<file path="config.mk">
export PLATFORM = asap7
export DESIGN_NAME = computedram_sequencer
export DESIGN_NICKNAME = d
export VERILOG_FILES = /design/src/rtl/computedram_sequencer.sv
export SDC_FILE = /design/constraint.sdc
export NUM_CORES = 1
export LEC_CHECK = 0
export ABC_AREA = 1
export BUFFER_PORTS_ARGS = -buffer_cell BUFx2_ASAP7_75t_R
export CAP_MARGIN = 15
export CORE_ASPECT_RATIO = 0.8
export CORE_MARGIN = 1
export CORE_UTILIZATION = 47
export CORNER = TC
export CTS_CLUSTER_DIAMETER = 50
export DETAILED_ROUTE_END_ITERATION = 10
export PLACE_DENSITY = 0.69
export SYNTH_ARGS = -nofsm -noshare
export SYNTH_HDL_FRONTEND = slang
export SYNTH_SLANG_ARGS = --single-unit
</file>
<file path="constraint.sdc">
# times in ps, capacitances in fF
create_clock -name sys_clk -period 340 [get_ports sys_clk]
set_input_delay 51 -clock sys_clk [delete_from_list [all_inputs] [get_ports sys_clk]]
set_output_delay 51 -clock sys_clk [all_outputs]
set_load 5 [all_outputs]
</file>
<file path="src/rtl/computedram_sequencer.sv">
// computedram_sequencer
// Accepts a two-row ComputeDRAM request, takes the DRAM command bus from the
// controller and issues PREA, ACT(R1), PRE, ACT(R2), PRE with programmable
// gaps, then closes the bank and hands the bus back.
// Every output is a flop decoded from the current state, so pins trail the
// state register by one cycle.

module computedram_sequencer #(
    parameter int ADDR_W = 15,
    parameter int BANK_W = 3,
    parameter int BANK   = 0,
    parameter int TRP    = 4,
    parameter int TRAS   = 10
) (
    input  logic              sys_clk,
    input  logic              sys_rst,
    input  logic [9:0]        ComputeDRAM_R1,
    input  logic [9:0]        ComputeDRAM_R2,
    input  logic [3:0]        ComputeDRAM_T1,
    input  logic [3:0]        ComputeDRAM_T2,
    input  logic              ComputeDRAM_vld,
    output logic              ComputeDRAM_rdy,
    output logic              ComputeDRAM_done,
    output logic              ctrl_req,
    input  logic              ctrl_gnt,
    output logic              dfi_cs_n,
    output logic              dfi_ras_n,
    output logic              dfi_cas_n,
    output logic              dfi_we_n,
    output logic [ADDR_W-1:0] dfi_address,
    output logic [BANK_W-1:0] dfi_bank
);

    typedef enum logic [3:0] {
        S_IDLE, S_REQ, S_PREA, S_W0, S_ACT1, S_W1, S_PRE1,
        S_W2, S_ACT2, S_W3, S_PRE2, S_W4, S_REL
    } state_t;

    // Wait states count down to zero, so they are loaded with gap-1.
    localparam logic [7:0] TRP_M1  = 8'(TRP - 1);
    localparam logic [7:0] TRAS_M1 = 8'(TRAS - 1);

    state_t              state_q, state_d;
    logic [7:0]          cnt_q, cnt_d;
    logic [9:0]          r1_q, r1_d, r2_q, r2_d;
    logic [3:0]          t1_q, t1_d, t2_q, t2_d;
    logic                rdy_q, rdy_d;
    logic                done_q, done_d;
    logic                ctrl_req_q, ctrl_req_d;
    logic                ras_n_q, ras_n_d;
    logic                we_n_q, we_n_d;
    logic [ADDR_W-1:0]   addr_q, addr_d;
    logic [BANK_W-1:0]   bank_q, bank_d;
    logic                accept;

    assign accept = (state_q == S_IDLE) && ComputeDRAM_vld && rdy_q;

    // Next-state, gap counter and request capture.
    always_comb begin
        state_d = state_q;
        cnt_d   = cnt_q;
        r1_d    = r1_q;
        r2_d    = r2_q;
        t1_d    = t1_q;
        t2_d    = t2_q;
        case (state_q)
            S_IDLE: begin
                if (accept) begin
                    state_d = S_REQ;
                    r1_d    = ComputeDRAM_R1;
                    r2_d    = ComputeDRAM_R2;
                    t1_d    = ComputeDRAM_T1;
                    t2_d    = ComputeDRAM_T2;
                end
            end
            S_REQ:  if (ctrl_gnt) state_d = S_PREA;
            S_PREA: begin
                state_d = S_W0;
                cnt_d   = TRP_M1;
            end
            S_W0: begin
                if (cnt_q == 8'd0) state_d = S_ACT1;
                else               cnt_d   = cnt_q - 8'd1;
            end
            S_ACT1: begin
                if (t1_q == 4'd0) begin
                    state_d = S_PRE1;
                end else begin
                    state_d = S_W1;
                    cnt_d   = {4'd0, t1_q} - 8'd1;
                end
            end
            S_W1: begin
                if (cnt_q == 8'd0) state_d = S_PRE1;
                else               cnt_d   = cnt_q - 8'd1;
            end
            S_PRE1: begin
                if (t2_q == 4'd0) begin
                    state_d = S_ACT2;
                end else begin
                    state_d = S_W2;
                    cnt_d   = {4'd0, t2_q} - 8'd1;
                end
            end
            S_W2: begin
                if (cnt_q == 8'd0) state_d = S_ACT2;
                else               cnt_d   = cnt_q - 8'd1;
            end
            S_ACT2: begin
                state_d = S_W3;
                cnt_d   = TRAS_M1;
            end
            S_W3: begin
                if (cnt_q == 8'd0) state_d = S_PRE2;
                else               cnt_d   = cnt_q - 8'd1;
            end
            S_PRE2: begin
                state_d = S_W4;
                cnt_d   = TRP_M1;
            end
            S_W4: begin
                if (cnt_q == 8'd0) state_d = S_REL;
                else               cnt_d   = cnt_q - 8'd1;
            end
            S_REL:   state_d = S_IDLE;
            default: state_d = S_IDLE;
        endcase
    end

    // Pin decode from the current state; anything that is not a command is a NOP.
    always_comb begin
        rdy_d      = (state_q == S_IDLE) && !accept;
        done_d     = (state_q == S_REL);
        ctrl_req_d = !((state_q == S_IDLE) || (state_q == S_REL));
        ras_n_d    = 1'b1;
        we_n_d     = 1'b1;
        addr_d     = '0;
        bank_d     = '0;
        case (state_q)
            S_PREA: begin
                ras_n_d    = 1'b0;
                we_n_d     = 1'b0;
                addr_d[10] = 1'b1;
                bank_d     = BANK_W'(BANK);
            end
            S_ACT1: begin
                ras_n_d = 1'b0;
                addr_d  = ADDR_W'(r1_q);
                bank_d  = BANK_W'(BANK);
            end
            S_ACT2: begin
                ras_n_d = 1'b0;
                addr_d  = ADDR_W'(r2_q);
                bank_d  = BANK_W'(BANK);
            end
            S_PRE1, S_PRE2: begin
                ras_n_d = 1'b0;
                we_n_d  = 1'b0;
                bank_d  = BANK_W'(BANK);
            end
            default: ;
        endcase
    end

    // State and output registers; reset abandons any request in flight.
    always_ff @(posedge sys_clk or posedge sys_rst) begin
        if (sys_rst) begin
            state_q    <= S_IDLE;
            cnt_q      <= '0;
            r1_q       <= '0;
            r2_q       <= '0;
            t1_q       <= '0;
            t2_q       <= '0;
            rdy_q      <= 1'b0;
            done_q     <= 1'b0;
            ctrl_req_q <= 1'b0;
            ras_n_q    <= 1'b1;
            we_n_q     <= 1'b1;
            addr_q     <= '0;
            bank_q     <= '0;
        end else begin
            state_q    <= state_d;
            cnt_q      <= cnt_d;
            r1_q       <= r1_d;
            r2_q       <= r2_d;
            t1_q       <= t1_d;
            t2_q       <= t2_d;
            rdy_q      <= rdy_d;
            done_q     <= done_d;
            ctrl_req_q <= ctrl_req_d;
            ras_n_q    <= ras_n_d;
            we_n_q     <= we_n_d;
            addr_q     <= addr_d;
            bank_q     <= bank_d;
        end
    end

    assign ComputeDRAM_rdy  = rdy_q;
    assign ComputeDRAM_done = done_q;
    assign ctrl_req         = ctrl_req_q;
    assign dfi_cs_n         = 1'b0;
    assign dfi_ras_n        = ras_n_q;
    assign dfi_cas_n        = 1'b1;
    assign dfi_we_n         = we_n_q;
    assign dfi_address      = addr_q;
    assign dfi_bank         = bank_q;

endmodule

</file>
==> results.md, run 1 <==
- Status: finished, final reports clean
- Vias after detailed routing: 2953
- Worst Setup End Kind: flip-flop
- Flop pwr share: 0.369
- Die area: 145 um^2
- Placed Cells: 496
- Yosys cell types: 29
- Ant diodes: 0
- WL per Instance: 1.49 um
- Clock-pin slew on the worst setup and hold paths: 30 ps
- Pre-CTS WS: 32.1 ps
- Worst Path Arrival: 370 ps
- Hold Crit Class: primary input to asynchronous set/reset pin
- HPWL Detailed: 580 um
- Routing usage on M2: 0.157
- Commonest cells after routing, fill and taps aside: TIEHIx1 (57), DFFASRHQNx1 (56), INVx1 (54)
- # nets final: 471
- Clk Latency, worst-skew pair: 59 ps
- Die width: 13.2 um
- Sw Share: 0.455
- Net switching power: 475 uW
- Number of max-cap violations: 0
- Clk sinks: 56
- Max-slew headroom: 0.558
- Row count: 32
- Period utilization: 0.928
- Setup TNS: 0 ps
- Fin. Hold Viols: 0
- Top Family by Delay on Critical Path: simple AND/OR/NAND/NOR gates
- Vias in the first global route: 2806
- Layout area overhead: 14.2%
- CP Launch Type: flip-flop
- Worst Tran Pin Value: 141 ps
- Period minus WS final: 315 ps
- Fin. max-slew vios: 0
- Syn Area/Cell: 0.140 um^2
- Power density cells: 19400 nW/um^2
- Area of the multi-input gates: 20.0 um^2
- First-pass GRT wire length: 1270 um
- Comb pwr share: 0.546
- # IOs: 57
- Seq cells post-synth: 56
- Crit-path slowest cell: DFFASRHQNx1
- Post-detailed-route count of antenna-violating nets: 0
- Root Driver: BUFx4
- Most common cell after layout, fill and taps aside: TIEHIx1
- R2r setup slk: 25 ps
- DRT iter0 DRCs: 96
- Busiest layer in global routing: M2
- Post-CTS Hold Buffers: 0
- Max H-tree Level: 2
- Final core occ: 0.560
- Final setup viols: 0
- Drt total wl: 750 um
- WP buf/inv: 2
- Most common cell on crit path: NOR2x1
- Synth warnings: 1
- CP Data Required Time: 395 ps
- Routability-driven placement congestion ratio: 0.544
- Synth async-reset ratio: 1.00
- Finished Layout Cells: 503
- Starting Density: 0.491
- Sequential-to-total area share from yosys stat: 0.450
- Peak fanout along the critical path: 56
- Crit-path cells: AND2x4 -> INVx2 -> NOR2x1 -> AND3x1 -> BUFx6f -> NOR2x1 -> AO21x1
- Synthesized netlist cell count: 337
- Drt drc: 0
- CTS resizes: 0
- Fmax: 3170 MHz
- Via-to-Cell Ratio: 5.87
- Core area: 96.1 um^2
- Hold Worst Slack: 4.58 ps
- TritonCTS clock tree: built
- Die Height: 11.0 um
- Peak supply drop: 7.92 mV
- Leak: 0.0335 uW
- Share of layout cells above drive strength 1: 0.191
- Clk buf depth: 2
- Clock Power Share: 0.086
- CP max stage delay: 93 ps
- FF+latch area: 21.2 um^2
- FILL cells: 518
- GR Util M3: 0.122
- RSZ-0062 raised after global routing: false
- GRT Overall Usage: 0.0657
- Internal Power: 569 uW
- PortBufs: 47
- Crit Path Class: flip-flop to flip-flop
- Largest net degree at the start of global routing: 57
- Post-synthesis cell area: 47.2 um^2
- GRT overflow: 0
- Clk_skew: 4.17 ps
- Post-CTS Setup Bufs: 0
- Total CTS buffers: 5
- Final setup margin: 24.5 ps
- Ys flop type: DFFASRHQNx1
- M4 Usage GRT: 0.0281
- Drt pass-1 iters: 4
-- layer usage --
metal  part of all wire  wire length, um  up-vias
M7                    0                0        -
M1                    -                -     1187
M4                0.095               71       26
M2                 0.42              314     1590
M5                0.025               19        0
M3                 0.46              344      150
M6                    0                0        0
-- cell usage after synthesis (2+ instances only) --
cell type,number,share of area
AND2x2,3,0.0056
AND2x4,3,0.0093
AND3x1,7,0.013
AND4x1,2,0.0043
AO21x1,31,0.058
AO32x1,10,0.025
AOI21x1,11,0.027
AOI22x1,3,0.0093
BUFx12f,4,0.022
BUFx2,15,0.023
BUFx3,2,0.0037
BUFx6f,2,0.0062
DFFASRHQNx1,56,0.45
INVx1,55,0.051
INVx3,2,0.0031
INVx8,2,0.0062
NAND2x1,32,0.059
NAND2x2,3,0.0093
NAND3x1,8,0.027
NOR2x1,48,0.089
NOR2x2,2,0.0062
OAI21x1,27,0.067
XNOR2x2,3,0.010
-- sequential cells by signal, indices dropped and copies added (netlist names) --
| register | count |
|---|---|
| ComputeDRAM_done | 1 |
| ComputeDRAM_rdy | 1 |
| cnt_q | 8 |
| ctrl_req | 1 |
| dfi_address | 11 |
| dfi_ras_n | 1 |
| dfi_we_n | 1 |
| r1_q | 10 |
| r2_q | 10 |
| state_q | 4 |
| t1_q | 4 |
| t2_q | 4 |
-- worst paths after layout --
path / end / cells past startpoint / startpoint
setup reg to reg: t1_q[3] / 7 / state_q[0]
min in group sys_clk: r1_q[1] / 2 / ComputeDRAM_R1[1]
max in group asynchronous: t1_q[0] / 3 / sys_rst
hold reg to reg: cnt_q[7] / 1 / cnt_q[7]
hold / removal: r1_q[8] / 2 / sys_rst
setup / recovery: t1_q[3] / 7 / state_q[0]
-- logic make-up after synthesis --
kind of cell | count (synthesis) | synth area share
AND/OR/NAND/NOR | 109 | 0.225
buffers and inverters | 84 | 0.124
AO/OA/AOI/OAI | 82 | 0.186
flip-flops | 56 | 0.450
XOR/XNOR | 4 | 0.0136
other | 2 | 0.00186
-- stage by stage --
stage / area, um^2 / total power (uW)
after floorplan: 49.9 / 914
after global placement: 53.2 / 959
after detailed placement: 53.2 / 963
after CTS: 53.8 / 1050
after global routing: 53.8 / 1090
final: 53.8 / 1040
-- layout make-up --
class                      instances  share of cell area
timing repair buffer              56              0.0804
tie                               65              0.0528
tap                               64              0.0347
sequential                        56               0.394
clock buffer                       5             0.00948
inverter                          60              0.0542
multi-input combinational        195               0.372
clock inverter                     2             0.00271
-- power groups by stage --
stage	Combinational [uW]	Sequential, uW	Clock, uW
after CTS	572	386	90.9
after global routing	600	392	96.0
after detailed placement	571	392	0
after floorplan	545	369	0
final	569	385	89.3
after global placement	569	390	0
Power figures use the tool's default switching activity.
==> run 2, diff against run 1 <==
ABC_AREA = unset   (was 1)
PLACE_DENSITY = 0.7   (was 0.69)
==> run 2 against run 1 <==
Compared with the run above: sequential share of layout area is 2.9 points higher; utilization up 3.0 points; first-iteration DRC count decreased by 22%; clock skew grew 2.7 ps; die area fell by 9.4%; global-route usage hardly changed; final area shrank 6.9%; total power shrank 7.9%; clock-buffer cell count up 2; critical path type unchanged.
==> results.md, run 2 <==
- Status: finished, final reports clean
- WL per Instance: 1.59 um (+6.6%)
- Post-synthesis cell area: 41.9 um^2 (-11%)
- Synth warnings: 1 (unchanged)
- Drt drc: 0 (unchanged)
- Number of cells on the worst reg-to-reg path: 5 (-2)
- Worst R2R Start: state_q[0]
- Max-slew headroom: 0.633 (+0.0749)
- Commonest cells after routing, fill and taps aside: BUFx2 (72), TIEHIx1 (57), DFFASRHQNx1 (56)
- Clk Latency, worst-skew pair: 59 ps (about the same)
- Share of layout cells above drive strength 1: 0.368 (+0.177)
- Routability-driven placement congestion ratio: 0.542 (-0.37%)
- Clk_skew: 6.89 ps (+2.72 ps)
- Die width: 12.6 um (-4.9%)
- Syn Area/Cell: 0.159 um^2 (+13%)
- Synth async-reset ratio: 1.00 (unchanged)
- Worst Path Arrival: 348 ps (-22 ps)
- Sequential-to-total area share from yosys stat: 0.507 (+0.0569)
- Yosys top cell by area: DFFASRHQNx1
- Clk buf depth: 2 (unchanged)
- Clock-pin slew on the worst setup and hold paths: 46 ps (+16 ps)
- Layout area overhead: 19.7%
- Synth top area share: 0.507 (+0.0569)
- Leak: 0.0327 uW (-2.3%)
- Post-CTS Setup Bufs: 0 (unchanged)
- R2r setup slk: 36 ps (+11 ps)
- Synth top area cells: DFFASRHQNx1 (51%), OA21x2 (8.3%), NAND2x1 (7.5%)
- Hold Crit Class: primary input to flip-flop
- Setup TNS: 0 ps (unchanged)
- Vias in the first global route: 2441 (-13%)
- CP Launch Type: flip-flop
- Pre-CTS WS: 45.5 ps (+13.5 ps)
- TritonCTS clock tree: built
- Yosys cell types: 37 (+28%)
- Worst Tran Pin Value: 117 ps (-24.0 ps)
- Max H-tree Level: 2 (unchanged)
- Fmax: 3290 MHz (+3.8%)
- Starting Density: 0.493 (+0.00270)
- # nets final: 417 (-11%)
- Crit Path Class: flip-flop to flip-flop
- Post-CTS Hold Buffers: 0 (unchanged)
- Most common cell after layout, fill and taps aside: BUFx2
- CTS resizes: 0 (unchanged)
- CP Data Required Time: 384 ps (-10 ps)
- Power density cells: 19200 nW/um^2 (-1.1%)
- Reg-to-reg endpoint: r1_q[6]
- Ant diodes: 0 (unchanged)
- Post-detailed-route count of antenna-violating nets: 0 (unchanged)
- Core area: 84.9 um^2 (-12%)
- Total CTS buffers: 5 (unchanged)
- Fin. max-slew vios: 0 (unchanged)
- Via-to-Cell Ratio: 6.21 (+5.8%)
- Drt total wl: 709 um (-5.5%)
- Synthesized netlist cell count: 264 (-22%)
- HPWL Detailed: 518 um (-11%)
- Die Height: 10.4 um (-4.7%)
- Final setup viols: 0 (unchanged)
- Largest register FFs: 11 (unchanged)
- M4 WL: 76 um (+7.0%)
- Fin. Hold Viols: 0 (unchanged)
- PortBufs: 47 (unchanged)
- Row count: 30 (-6.3%)
- Hold_sp: ComputeDRAM_R2[2]
- Largest net degree at the start of global routing: 57 (unchanged)
- Peak supply drop: 5.88 mV (-26%)
- GRT overflow: 0 (unchanged)
- GRT Overall Usage: 0.0652 (-0.000464)
- Critical Path Source: state_q[0]
- DR WL M3: 330 um (-4.1%)
- Final setup margin: 35.9 ps (+11.4 ps)
- Clk sinks: 56 (unchanged)
- Root Driver: BUFx2
- Wire length on M2: 277 um (-12%)
- Final core occ: 0.591 (+0.0305)
- Die area: 131 um^2 (-9.4%)
- Ys flop type: DFFASRHQNx1
- Seq cells post-synth: 56 (unchanged)
- Period utilization: 0.894 (-0.0335)
- Peak fanout along the critical path: 56 (unchanged)
- RSZ-0062 raised after global routing: false
- Number of max-cap violations: 0 (unchanged)
- Worst Setup End Kind: flip-flop
- First-pass GRT wire length: 1130 um (-11%)
- Worst setup path end: r1_q[6]
- # IOs: 57 (unchanged)
- Most frequent cell after synthesis: DFFASRHQNx1
- Vias after detailed routing: 2769 (-6.2%)
- DRT iter0 DRCs: 75 (-22%)
- Drt pass-1 iters: 3 (-1)
- Period minus WS final: 304 ps (-11.4 ps)
- Top post-synthesis cells by count: DFFASRHQNx1 (56), NAND2x1 (36), OA21x2 (34), INVx1 (26), OAI22x1 (12)
-- run 2: cell count changes in the layout (fill, tap and decap cells not counted), sizes merged, moves of 6 or more --
cell,before,now
NOR2,50,6
INV,62,28
OA21,0,34
OAI21,27,4
AO21,31,11
BUF,61,81
OAI22,0,12
AO32,10,1
AOI21,11,5
OR3,1,7
-- run 2: where the power goes --
| group | switching (uW) | internal, uW |
|---|---|---|
| logic | 237 | 239 |
| clock network | 58.7 | 29.3 |
| registers | 93.9 | 304 |
| total | 389 | 572 |
-- run 2: cell families after synthesis --
family	count (synthesis)	share of synthesized area
DFF	56	0.507
and+or+nand+nor	73	0.169
buffers and inverters	50	0.0888
other	2	0.00209
xor gates and xnor gates	6	0.0230
AOI/OAI and AO/OA	77	0.210
-- run 2: layer usage --
metal	track usage	vias up	part of all wire
M6	0	0	0
M5	0.0215	0	0.035
M1	-	1057	-
M7	0	-	0
M2	0.157	1516	0.39
M4	0.0296	32	0.11
M3	0.115	164	0.47
-- run 2: worst min-delay path by stage --
stage | depth (start not counted) | end | slack [ps]
detailed placement | 1 | cnt_q[7] | 55
global placement | 1 | cnt_q[7] | 55
finish | 2 | r2_q[2] | 5
global route | 2 | r1_q[9] | 0.2
floorplan | 1 | cnt_q[7] | 53
CTS | 2 | r1_q[3] | 2
-- run 2: area by class of cell --
cell class,count,area (um^2)
fill,480,34.7
tie,65,2.84
clock buffer,7,0.612
multi-input combinational,156,16.8
tap,60,1.75
clock inverter,1,0.0875
timing repair buffer,74,5.57
sequential,56,21.2
inverter,27,1.21
-- run 2: through the flow --
stage	instances	hold WS (ps)	instance area, um^2	total power [uW]
detailed placement	419	55.3	48.0	877
floorplan	327	52.7	44.6	830
finish	446	5.22	50.1	961
CTS	427	2.29	48.7	961
global route	446	0.169	50.1	999
global placement	419	55.1	48.0	871
-- run 2: worst max-delay path, stage by stage (launching register included) --
cell and delay (ps):
DFFASRHQNx1 104, NAND2x1 31, OR4x1 46, BUFx6f 42, NAND2x1 26, OA21x2 25
==> run 3, diff against run 2 <==
CORE_UTILIZATION = 30   (was 47)
CTS_CLUSTER_DIAMETER = 20   (was 50)
PLACE_DENSITY = unset   (was 0.7)
REMOVE_ABC_BUFFERS = 1   (was unset)
==> run 3 against run 2 <==
Compared with the run above: final area fell by 1.5%; setup slack got worse by 16 ps; maximum frequency fell by 4.9%; non-clock buffer count fell by 19; clock-buffer cell count did not move; register-to-register slack got worse by 16 ps; global-route usage fell by 1.7 points; clock skew fell by 2.5 ps; final cell count fell by 0.90%; total power rose by 1.1%; combinational power barely moved; die area rose by 46%; highest routed layer unchanged.
==> results.md, run 3 (synthesized netlist as in run 2, its figures left out) <==
- Status: finished, final reports clean
- Die area: 191 um^2 (+46%)
- Worst Path Arrival: 366 ps (+17 ps)
- Drt total wl: 740 um (+4.4%)
- Die width: 15.2 um (+21%)
- Clk Latency, worst-skew pair: 60 ps (about the same)
- GRT overflow: 0 (unchanged)
- Final setup viols: 0 (unchanged)
- Clk buf depth: 2 (unchanged)
- Total CTS buffers: 5 (unchanged)
- Vias in the first global route: 2431 (-0.41%)
- PortBufs: 47 (unchanged)
- Number of cells on the worst reg-to-reg path: 5 (unchanged)
- Post-CTS Setup Bufs: 0 (unchanged)
- Max H-tree Level: 2 (unchanged)
- Worst Tran Pin Value: 150 ps (+32.4 ps)
- Power density cells: 19700 nW/um^2 (+2.6%)
- CTS resizes: 0 (unchanged)
- Largest net degree at the start of global routing: 57 (unchanged)
- CP Launch Type: flip-flop
- Fmax: 3130 MHz (-4.9%)
- Worst Setup End Kind: flip-flop
- Clock-pin slew on the worst setup and hold paths: 30 ps (-16 ps)
- Commonest cells after routing, fill and taps aside: TIEHIx1 (57), DFFASRHQNx1 (56), BUFx2 (48)
- Peak supply drop: 3.42 mV (-42%)
- Die Height: 12.6 um (+20%)
- Worst R2R Start: state_q[3]
- Most common cell after layout, fill and taps aside: TIEHIx1
- Worst setup path end: t1_q[3]
- Row count: 38 (+27%)
- Total Power: 971 uW (+1.1%)
- Via-to-Cell Ratio: 6.08 (-2.1%)
- TritonCTS clock tree: built
- HPWL Detailed: 541 um (+4.3%)
- Hold Crit Class: primary input to flip-flop
- Root Driver: BUFx4
- Post-CTS Hold Buffers: 0 (unchanged)
- Clk sinks: 56 (unchanged)
- Peak fanout along the critical path: 56 (unchanged)
- Routability-driven placement congestion ratio: 0.533 (-1.7%)
- Drt drc: 0 (unchanged)
- First-pass GRT wire length: 1200 um (+6.1%)
- Clk_skew: 4.43 ps (-2.47 ps)
- Ant diodes: 0 (unchanged)
- Crit Path Class: flip-flop to flip-flop
- Fin. max-slew vios: 0 (unchanged)
- DRT iter0 DRCs: 97 (+29%)
- Layout area overhead: 17.9%
- Fin. Hold Viols: 0 (unchanged)
- WL per Instance: 1.67 um (+5.3%)
- R2r setup slk: 20 ps (-16 ps)
- Largest register FFs: 11 (unchanged)
- Share of layout cells above drive strength 1: 0.333 (-0.0345)
- Period utilization: 0.940 (+0.0457)
- Drt pass-1 iters: 4 (+1)
- GRT Overall Usage: 0.0483 (-0.0170)
- Vias after detailed routing: 2686 (-3.0%)
- Final core occ: 0.365 (-0.226)
- CP Data Required Time: 386 ps (+2 ps)
- # IOs: 57 (unchanged)
- Reg-to-reg endpoint: t1_q[3]
- Critical Path Source: state_q[3]
- Leak: 0.0317 uW (-3.0%)
- Period minus WS final: 320 ps (+15.5 ps)
- Number of max-cap violations: 0 (unchanged)
- RSZ-0062 raised after global routing: false
- Post-detailed-route count of antenna-violating nets: 0 (unchanged)
- # nets final: 398 (-4.6%)
- Starting Density: 0.310 (-0.184)
- Max-slew headroom: 0.532 (-0.101)
- Core area: 135 um^2 (+59%)
==> run 3: per-layer routing <==
layer	vias up	GRT usage	routed length (um)
M1	1018	-	-
M6	0	0	0
M2	1502	0.121	322
M7	-	0	0
M4	40	0.0187	60
M3	126	0.0792	319
M5	0	0.0220	37
==> run 3: report_power, final <==
part           internal [uW]  switching [uW]
logic                    237             241
registers                305            88.5
clock network           42.1            58.3
==> run 3: cell type report <==
| class | instances | area, um^2 |
|---|---|---|
| inverter | 27 | 1.21 |
| multi-input combinational | 156 | 16.8 |
| tap | 76 | 2.22 |
| sequential | 56 | 21.2 |
| timing repair buffer | 55 | 4.24 |
| fill | 675 | 85.8 |
| tie | 65 | 2.84 |
| clock buffer | 7 | 0.787 |
==> run 3: worst min path at each step <==
stage / start / endpoint / slack (ps) / depth (start not counted)
finish: ComputeDRAM_T1[2] / t1_q[2] / 8 / 2
global route: ComputeDRAM_R2[9] / r2_q[9] / 6 / 2
CTS: ComputeDRAM_T1[3] / t1_q[3] / 8 / 2
detailed placement: cnt_q[7] / cnt_q[7] / 55 / 1
global placement: cnt_q[7] / cnt_q[7] / 56 / 1
floorplan: cnt_q[7] / cnt_q[7] / 53 / 1
==> run 3: worst max-delay path: stages, from the launching register on <==
cell and delay (ps):
DFFASRHQNx1 101, NAND2x1 30, OR4x1 45, BUFx6f 29
NAND2x1 32, OA21x2 26
==> run 3: stage by stage <==
| step | setup WS, ps | hold slack [ps] | instance area [um^2] | setup TNS, ps | instances |
|---|---|---|---|---|---|
| 5_1_grt | 16.6 | 5.53 | 49.4 | 0 | 442 |
| 3_3_place_gp | 42.8 | 55.7 | 48.6 | 0 | 435 |
| 3_5_place_dp | 39.5 | 54.6 | 48.6 | 0 | 435 |
| 2_1_floorplan | -70.1 | 52.7 | 42.1 | -1963 | 304 |
| 4_1_cts | 38.2 | 7.56 | 49.4 | 0 | 442 |
| 6_report | 20.4 | 8.38 | 49.4 | 0 | 442 |
